## config.mk

```make
export PLATFORM = ihp-sg13g2
export DESIGN_NAME = usb_protocol
export DESIGN_NICKNAME = d
export VERILOG_FILES = /design/src/rtl/usb_protocol.sv
export SDC_FILE = /design/constraint.sdc
export NUM_CORES = 1
export LEC_CHECK = 0
export ABC_AREA = 1
export BUFFER_PORTS_ARGS = -buffer_cell sg13g2_buf_4
export CORE_MARGIN = 24
export CORE_UTILIZATION = 57
export DETAILED_ROUTE_END_ITERATION = 10
export PLACE_DENSITY = 0.88
export SLEW_MARGIN = 0
export SYNTH_ARGS = -nofsm -noshare
export SYNTH_HDL_FRONTEND = slang
export SYNTH_SLANG_ARGS = --single-unit
```

## constraint.sdc

```tcl
create_clock -name clk -period 2.5 [get_ports clk]
set_input_delay 0.375 -clock clk [delete_from_list [all_inputs] [get_ports clk]]
set_output_delay 0.375 -clock clk [all_outputs]
set_load 0.02 [all_outputs]
```

## src/rtl/usb_protocol.sv

```systemverilog
// USB host transaction engine: sequences TOKEN/DATA/handshake packets with timeout and retry.
// Optional DATA0/DATA1 toggling on OUT transfers is enabled by defining USB_DATA_TOGGLE_EN.
module usb_protocol #(
    parameter logic [7:0] TIMEOUT_CYC = 8'd200,
    parameter logic [3:0] MAX_RETRY   = 4'd8
) (
    input  logic        clk,
    input  logic        rst_L,
    input  logic        input_ready,
    input  logic        send_in,
    input  logic [6:0]  addr,
    input  logic [3:0]  endp,
    input  logic [63:0] data_down_pro,
    input  logic        tx_done,
    input  logic        rx_valid,
    input  logic [3:0]  rx_pid,
    input  logic [63:0] rx_data,
    input  logic        rx_err,
    output logic        free,
    output logic        bad,
    output logic        recv_ready_pro,
    output logic [63:0] data_up_pro,
    output logic        tx_start,
    output logic [3:0]  tx_pid,
    output logic [6:0]  tx_addr,
    output logic [3:0]  tx_endp,
    output logic [63:0] tx_data
);

    localparam logic [3:0] PID_OUT   = 4'b0001;
    localparam logic [3:0] PID_IN    = 4'b1001;
    localparam logic [3:0] PID_DATA0 = 4'b0011;
    localparam logic [3:0] PID_DATA1 = 4'b1011;
    localparam logic [3:0] PID_ACK   = 4'b0010;
    localparam logic [3:0] PID_NAK   = 4'b1010;

    typedef enum logic [2:0] {
        IDLE, TOKEN, DATA_TX, WAIT_HS, WAIT_DATA, HS_TX, FAIL
    } state_t;

    state_t      state, state_nxt;

    logic        send_q;
    logic [6:0]  addr_q;
    logic [3:0]  endp_q;
    logic [63:0] data_q;

    logic [3:0]  retry_cnt;
    logic [7:0]  timer;
    logic        hs_ack, hs_ack_nxt;

    logic        retry, capture, out_acked, in_done, timeout;
    logic        launch, in_wait, enter_wait;
    logic [3:0]  pid_nxt, data_pid;
    logic        send_nxt;
    logic [6:0]  addr_nxt;
    logic [3:0]  endp_nxt;

`ifdef USB_DATA_TOGGLE_EN
    logic toggle;

    always_ff @(posedge clk or negedge rst_L) begin
        if (!rst_L)
            toggle <= 1'b0;
        else if (out_acked)
            toggle <= ~toggle;
    end

    assign data_pid = toggle ? PID_DATA1 : PID_DATA0;
`else
    assign data_pid = PID_DATA0;
`endif

    // The counter reads 0 in the first wait cycle, so a wait state lasts TIMEOUT_CYC+1 cycles.
    assign timeout = (timer == TIMEOUT_CYC);
    assign in_wait = (state == WAIT_HS) || (state == WAIT_DATA);

    always_comb begin
        state_nxt  = state;
        retry      = 1'b0;
        hs_ack_nxt = hs_ack;
        capture    = 1'b0;
        out_acked  = 1'b0;
        in_done    = 1'b0;
        case (state)
            IDLE: begin
                if (input_ready)
                    state_nxt = TOKEN;
            end
            TOKEN: begin
                if (tx_done)
                    state_nxt = send_q ? WAIT_DATA : DATA_TX;
            end
            DATA_TX: begin
                if (tx_done)
                    state_nxt = WAIT_HS;
            end
            WAIT_HS: begin
                if (rx_valid) begin
                    if (!rx_err && rx_pid == PID_ACK) begin
                        state_nxt = IDLE;
                        out_acked = 1'b1;
                    end else begin
                        retry = 1'b1;
                    end
                end else if (timeout) begin
                    retry = 1'b1;
                end
            end
            WAIT_DATA: begin
                if (rx_valid) begin
                    if (rx_err) begin
                        state_nxt  = HS_TX;
                        hs_ack_nxt = 1'b0;
                    end else if (rx_pid == PID_DATA0 || rx_pid == PID_DATA1) begin
                        state_nxt  = HS_TX;
                        hs_ack_nxt = 1'b1;
                        capture    = 1'b1;
                    end else begin
                        retry = 1'b1;
                    end
                end else if (timeout) begin
                    retry = 1'b1;
                end
            end
            HS_TX: begin
                if (tx_done) begin
                    if (hs_ack) begin
                        state_nxt = IDLE;
                        in_done   = 1'b1;
                    end else begin
                        retry = 1'b1;
                    end
                end
            end
            FAIL:    state_nxt = IDLE;
            default: state_nxt = IDLE;
        endcase
        if (retry)
            state_nxt = (retry_cnt + 4'd1 == MAX_RETRY) ? FAIL : TOKEN;
    end

    // Packet launch: fires on entry to any transmitting state, using the request as it will be latched.
    always_comb begin
        send_nxt   = (state == IDLE) ? send_in : send_q;
        addr_nxt   = (state == IDLE) ? addr    : addr_q;
        endp_nxt   = (state == IDLE) ? endp    : endp_q;
        launch     = (state_nxt != state) &&
                     (state_nxt == TOKEN || state_nxt == DATA_TX || state_nxt == HS_TX);
        enter_wait = (state_nxt != state) &&
                     (state_nxt == WAIT_HS || state_nxt == WAIT_DATA);
        pid_nxt    = 4'b0000;
        case (state_nxt)
            TOKEN:   pid_nxt = send_nxt ? PID_IN : PID_OUT;
            DATA_TX: pid_nxt = data_pid;
            HS_TX:   pid_nxt = hs_ack_nxt ? PID_ACK : PID_NAK;
            default: pid_nxt = 4'b0000;
        endcase
    end

    always_ff @(posedge clk or negedge rst_L) begin
        if (!rst_L) begin
            state          <= IDLE;
            retry_cnt      <= 4'd0;
            timer          <= 8'd0;
            hs_ack         <= 1'b0;
            recv_ready_pro <= 1'b0;
            data_up_pro    <= 64'd0;
            tx_start       <= 1'b0;
            tx_pid         <= 4'd0;
            tx_addr        <= 7'd0;
            tx_endp        <= 4'd0;
            tx_data        <= 64'd0;
        end else begin
            state          <= state_nxt;
            hs_ack         <= hs_ack_nxt;
            recv_ready_pro <= in_done;
            tx_start       <= launch;

            if (state == IDLE && input_ready)
                retry_cnt <= 4'd0;
            else if (retry)
                retry_cnt <= retry_cnt + 4'd1;

            if (enter_wait)
                timer <= 8'd0;
            else if (in_wait)
                timer <= timer + 8'd1;

            if (capture)
                data_up_pro <= rx_data;

            if (launch) begin
                tx_pid  <= pid_nxt;
                tx_addr <= addr_nxt;
                tx_endp <= endp_nxt;
                tx_data <= (state_nxt == DATA_TX) ? data_q : 64'd0;
            end
        end
    end

    // Request is captured only in IDLE and held through all retries.
    always_ff @(posedge clk) begin
        if (state == IDLE && input_ready) begin
            send_q <= send_in;
            addr_q <= addr;
            endp_q <= endp;
            data_q <= data_down_pro;
        end
    end

    assign free = (state == IDLE);
    assign bad  = (state == FAIL);

endmodule

```

# Word-level counts from Yosys, hierarchy flattened
# Index checks and enable logic that the tools add are counted.
dict set report word_totals {
  reg_bits 237
  in_bits 150
  output_inout_bits 147
  word_cells 92
}
dict set report op_classes {
  add_sub_neg 2
  n_eq_ne 17
  n_mux 45
  reduce_logical 13
}
# operator count
set ops {}
lappend ops {{two-way mux 64 bit} 1}
lappend ops {{two-way mux 3 bit} 13}
lappend ops {{two-way mux 1 bit} 20}
lappend ops {{two-way mux 4 bit} 5}
lappend ops {{case mux 3 bit (6 select lines)} 1}
lappend ops {{two-way mux 8 bit} 2}
lappend ops {{== test 3 bit (second input constant)} 5}
lappend ops {{== test 3 x 2 -> 1 bit (second input constant)} 4}
lappend ops {{case mux 4 bit (3 select lines)} 1}
lappend ops {{adder 8 x 1 -> 8 bit (second input constant)} 1}
lappend ops {{== test 4 x 2 -> 1 bit (second input constant)} 2}
lappend ops {{== test 4 bit (second input constant)} 2}
lappend ops {{== test 8 bit (second input constant)} 1}
lappend ops {{two-way mux 7 bit} 1}
lappend ops {{== test 3 x 1 -> 1 bit (second input constant)} 2}
lappend ops {{logical OR 1 bit} 5}
lappend ops {{adder 4 x 1 -> 4 bit (second input constant)} 1}
lappend ops {{logical AND 1 bit} 4}
lappend ops {{nonzero test 2 bit} 2}
lappend ops {{zero test 3 bit} 1}
lappend ops {{!= test 3 bit} 1}
lappend ops {{case mux 1 bit (3 select lines)} 1}
lappend ops {{zero test 1 bit} 1}

# Longest topological paths before layout
dict set report depth {
  word_depth 11
  depth_mapped 20
  mapped_depth_nobuf 16
}

# Worst setup path after synthesis
# OpenSTA, ideal clock, no wires.
dict set report synth_path {
  path_kind {in2reg}
  from {input port rx_err}
  to {register tx_data[45]}
  setup_time_ps 119
  arrival_time_ps 1549
  required_time_ps 2381
  slack_ps 832
  cell_stages 20
  path_buffers 4
  cell_sequence {inv_1 -> nand2_1 -> nor2_2 -> nand2_1 -> nand2b_2 -> nand2_2 -> nand2_2 -> nand2_2 -> nand2_2 -> nand2_2 -> nor2b_2 -> nand2b_2 -> nand2b_2 -> buf_8 -> nand2_2 -> buf_8 -> buf_16 -> buf_16 -> nand2_2 -> nand2_1}
}
dict set report synth_via {
  elab_chain_len 10
  elab_cells_between_ends 21
  classes_between {eq/ne (4); mux (12); reduce/logical (5)}
}
# element line_no
set synth_rtl {}
lappend synth_rtl {{start, declared} 18} ;# input logic rx_err,
lappend synth_rtl {{zero test 1 bit} 100} ;# if (!rx_err && rx_pid == PID_ACK) begin
lappend synth_rtl {{logical AND 1 bit} 100}
lappend synth_rtl {{two-way mux 3 bit / two-way mux 1 bit (equally long branches)} 100}
lappend synth_rtl {{two-way mux 3 bit / two-way mux 1 bit (equally long branches)} 99} ;# if (rx_valid) begin
lappend synth_rtl {{case mux 3 bit (6 select lines) / case mux 1 bit (3 select lines) (equally long branches)} 85} ;# case (state)
lappend synth_rtl {{two-way mux 3 bit *} 139} ;# if (retry)
lappend synth_rtl {{via state_nxt[0]} 41} ;# state_t state, state_nxt;
lappend synth_rtl {{== test 3 x 1 -> 1 bit / == test 3 x 2 -> 1 bit (equally long branches)} {149, 197}}
lappend synth_rtl {{logical OR 1 bit (2 in series)} 149} ;# (state_nxt == TOKEN || state_nxt == DATA_TX || state_nxt == HS_TX);
lappend synth_rtl {{logical AND 1 bit} 148} ;# launch = (state_nxt != state) &&
lappend synth_rtl {{end signal, assigned} 197} ;# tx_data <= (state_nxt == DATA_TX) ? data_q : 64'd0;
lappend synth_rtl {{end, declared} 27} ;# output logic [63:0] tx_data
# Mark *: on every way through the listed nets, which the timed path passes. The rest lies on a longest branch.
# A chain may end at the register's enable or synchronous reset.

# Worst setup path after layout
dict set report layout_path {
  from {register state[0]}
  to {register tx_data[26]}
}
dict set report layout_via {
  elab_chain_len 9
  elab_cells_between_ends 27
  classes_between {eq/ne (9); mux (14); reduce/logical (4)}
}
# element line_no
set layout_rtl {}
lappend layout_rtl {{start, declared} 41}
lappend layout_rtl {{start signal, assigned} 175} ;# state <= state_nxt;
lappend layout_rtl {{two-way mux 3 bit} 115} ;# end else if (rx_pid == PID_DATA0 || rx_pid == PID_DATA1) begin
lappend layout_rtl {{two-way mux 3 bit} 112} ;# if (rx_err) begin
lappend layout_rtl {{two-way mux 3 bit} 111} ;# if (rx_valid) begin
lappend layout_rtl {{case mux 3 bit (6 select lines)} 85}
lappend layout_rtl {{two-way mux 3 bit *} 139}
lappend layout_rtl {{via state_nxt[0]} 41}
lappend layout_rtl {{== test 3 x 1 -> 1 bit / == test 3 x 2 -> 1 bit (equally long branches)} {149, 197}}
lappend layout_rtl {{logical OR 1 bit (2 in series)} 149}
lappend layout_rtl {{logical AND 1 bit} 148}
# Marked as above.

==> results_dict.tcl <==
set metrics [dict create \
    critPathKind "reg2reg" \
    fin_skew_ns 0.00653 \
    worstPathRequired_ns 2.67 \
    netlist.top_cell.by_area "dfrbpq_1" \
    grt_pass1_wl_um 64100 \
    post_dp_cell_area_sq_um 22800 \
    min_period_ns 2.00 \
    min_path_type "in2reg" \
    gp_routability_congestion 0.641 \
    tap_cells 0 \
    drv_cap 0 \
    area_growth_syn_to_layout_pct 36.6 \
    num_io_pins 297 \
    die_area_sq_um 50800 \
    cts_setup_buffers 0 \
    cts_resized 0 \
    synthTopCellsByArea "dfrbpq_1 (64%), mux2_1 (13%), nand2_1 (10%)" \
    cts.clk_slew.worst_paths_ns 0.03 \
    drive_gt1_share_pct 28.7 \
    htreeDepth 3 \
    fill_cells 1049 \
    cts_buffers 39 \
    grt_antenna_before_repair 0 \
    rsz0062_at_grt "false" \
    maxSlewViolCount 0 \
    busiest_layer "Metal2" \
    final-setup-viol-count 0 \
    synth_warnings 1 \
    grt_overflow 0 \
    hpwl_um 33200 \
    grt.metal2_usage_pct 28.0 \
    insertion_delay_ns 0.29 \
    drc_errors 0 \
    arrival_ns 2.16 \
    cts_tree "done" \
    clock_sinks 236 \
    drt-initial-drc-count 390 \
    grt_usage_pct 11.3 \
    num_rows 46 \
    drt-total-wl_um 44100 \
    die_x_um 225 \
    synthesis.instances 848 \
    wl_per_cell_um 33.9 \
    core-area_sq_um 30800 \
    avgSynthCellArea_sq_um 21.2 \
    initial_utilization_pct 58.3 \
    metal3_usage_pct 18.0 \
    peakVddDrop_mv 8.79 \
    metal4_usage_pct 0.120 \
    first_pass_iters 5 \
    fin_nets 1450 \
    total_power_w 0.0158 \
    yosys-top-cells-count "nand2_1 (257), dfrbpq_1 (236), mux2_1 (128)" \
    cts_hold_buf 0 \
    yosys_register_bits 236 \
    final_design_area_no_fill_sq_um 24500 \
    tns_ns 0 \
    clockBufferDepth 3 \
    root_buffer "buf_8" \
    leakagePower_nw 643 \
    synthesis.area_sq_um 17900 \
    max_slew_margin_pct 78.1 \
    port_buffers 295 \
    drv_fanout 0 \
    max_freq_mhz 500 \
    crit_fanout 8 \
    period_share_pct 80.0 \
    grt_max_degree 9 \
    die_h_um 225 \
    worstMarginPinSlew_ns 0.550 \
    viasPerCell 5.76 \
    cp-start-kind "flop" \
    ys_types 31 \
    antenna_left 0 \
    yosysSeqAreaShare_pct 64.4 \
    netlist.area_leader.share_pct 64.4 \
    ys.flop_type "dfrbpq_1" \
    diodes 0 \
    hold_viol 0 \
    endpoint_kind "flop" \
    vias 7488 \
    power_density_nw_per_um2 645 \
    synth.most_common_cell "nand2_1" \
    grt_pass1_vias 7704 \
    outcome "finished, final reports clean" \
]
## worst max-delay path, cell delays in order, from the launching register on
cell	delay (ns)
dfrbpq_1	0.28
inv_2	0.07
nor3_2	0.12
nand3b_1	0.22
nand2_2	0.13
nand2_2	0.08
nand2_2	0.07
xnor2_1	0.10
nand3_1	0.16
nand2_2	0.17
buf_8	0.13
buf_1	0.18
nand2_1	0.11
nand2_1	0.05
## kinds of logic (layout without fill, tap and decap cells)
logic type,after synthesis,count (layout),synth area share (%)
and+or+nand+nor,364,364,16.0
xor gates and xnor gates,8,8,0.647
DFF,236,236,64.4
muxes,128,128,12.9
other,2,77,0.0809
buffers and inverters,80,458,4.38
AOI/OAI and AO/OA,30,30,1.52
## report_power, final
part           total [W]  switching, W  internal [W]
Sequential       0.00799      0.000631       0.00736
Clock            0.00324       0.00112       0.00212
Combinational    0.00457       0.00247       0.00210
Total             0.0158       0.00422        0.0116
## registers in the layout, summed over array words and instances, names as in the netlist, 4 cells and up
signal / flops
addr_q: 7
data_q: 64
data_up_pro: 64
endp_q: 4
retry_cnt: 4
timer: 8
tx_addr: 7
tx_data: 64
tx_endp: 4
## cell usage in the layout (no fill, tap or decap), types with 3 or more instances in the layout
| cell | Yosys | layout |
|---|---|---|
| nor3_2 | 4 | 4 |
| o21ai_1 | 16 | 16 |
| buf_2 | 1 | 5 |
| buf_1 | 28 | 78 |
| buf_16 | 2 | 32 |
| a21oi_1 | 14 | 14 |
| nor3_1 | 5 | 5 |
| nand3b_1 | 3 | 3 |
| xnor2_1 | 6 | 6 |
| buf_8 | 10 | 10 |
| dfrbpq_1 | 236 | 236 |
| nand2b_2 | 3 | 3 |
| mux2_1 | 128 | 128 |
| tiehi | 1 | 76 |
| inv_1 | 34 | 34 |
| buf_4 | 3 | 296 |
| nand3_1 | 27 | 27 |
| nand2_1 | 257 | 257 |
| nand2_2 | 18 | 18 |
| nor2_1 | 36 | 36 |
## worst paths after layout
path                                         from              end  slack [ns]  depth (start not counted)
worst max-delay path                     state[0]      tx_data[26]        0.50                         13
worst min-delay path            data_down_pro[37]       data_q[37]        0.28                          2
worst max register to register           state[0]      tx_data[26]        0.50                         13
worst min register to register         data_q[28]      tx_data[28]        0.29                          2
max in group asynchronous                   rst_L  data_up_pro[23]        1.40                          4
min in group asynchronous                   rst_L  data_up_pro[38]        0.45                          2
## layout make-up
type,count,area (sq um),area share (%)
Clock buffer,41,1660,6.79
Clock inverter,1,10.9,0.0444
Inverter,36,203,0.829
Multi-Input combinational cell,530,5580,22.8
Sequential cell,236,11600,47.2
Tie cell,77,559,2.28
Timing Repair Buffer,380,4930,20.1
## stage by stage
| step | worst slack, ns | cells | hold WS [ns] | util (%) |
|---|---|---|---|---|
| 2_1_floorplan | 0.832 | 923 | 0.269 | - |
| 3_3_place_gp | 0.546 | 1259 | 0.276 | 74.2 |
| 5_1_grt | 0.269 | 1301 | 0.250 | 79.6 |
| 4_1_cts | 0.521 | 1301 | 0.260 | 79.6 |
| 6_report | 0.501 | 1301 | 0.276 | 79.6 |
| 3_5_place_dp | 0.402 | 1259 | 0.280 | 74.2 |
## layer usage
metal   up-vias  routed length, um
Metal1     3773                  -
Metal2     3547              22900
Metal3      164              20100
Metal4        4                977
Metal5        -                142
Note: power is estimated with default switching activity, not from simulation.
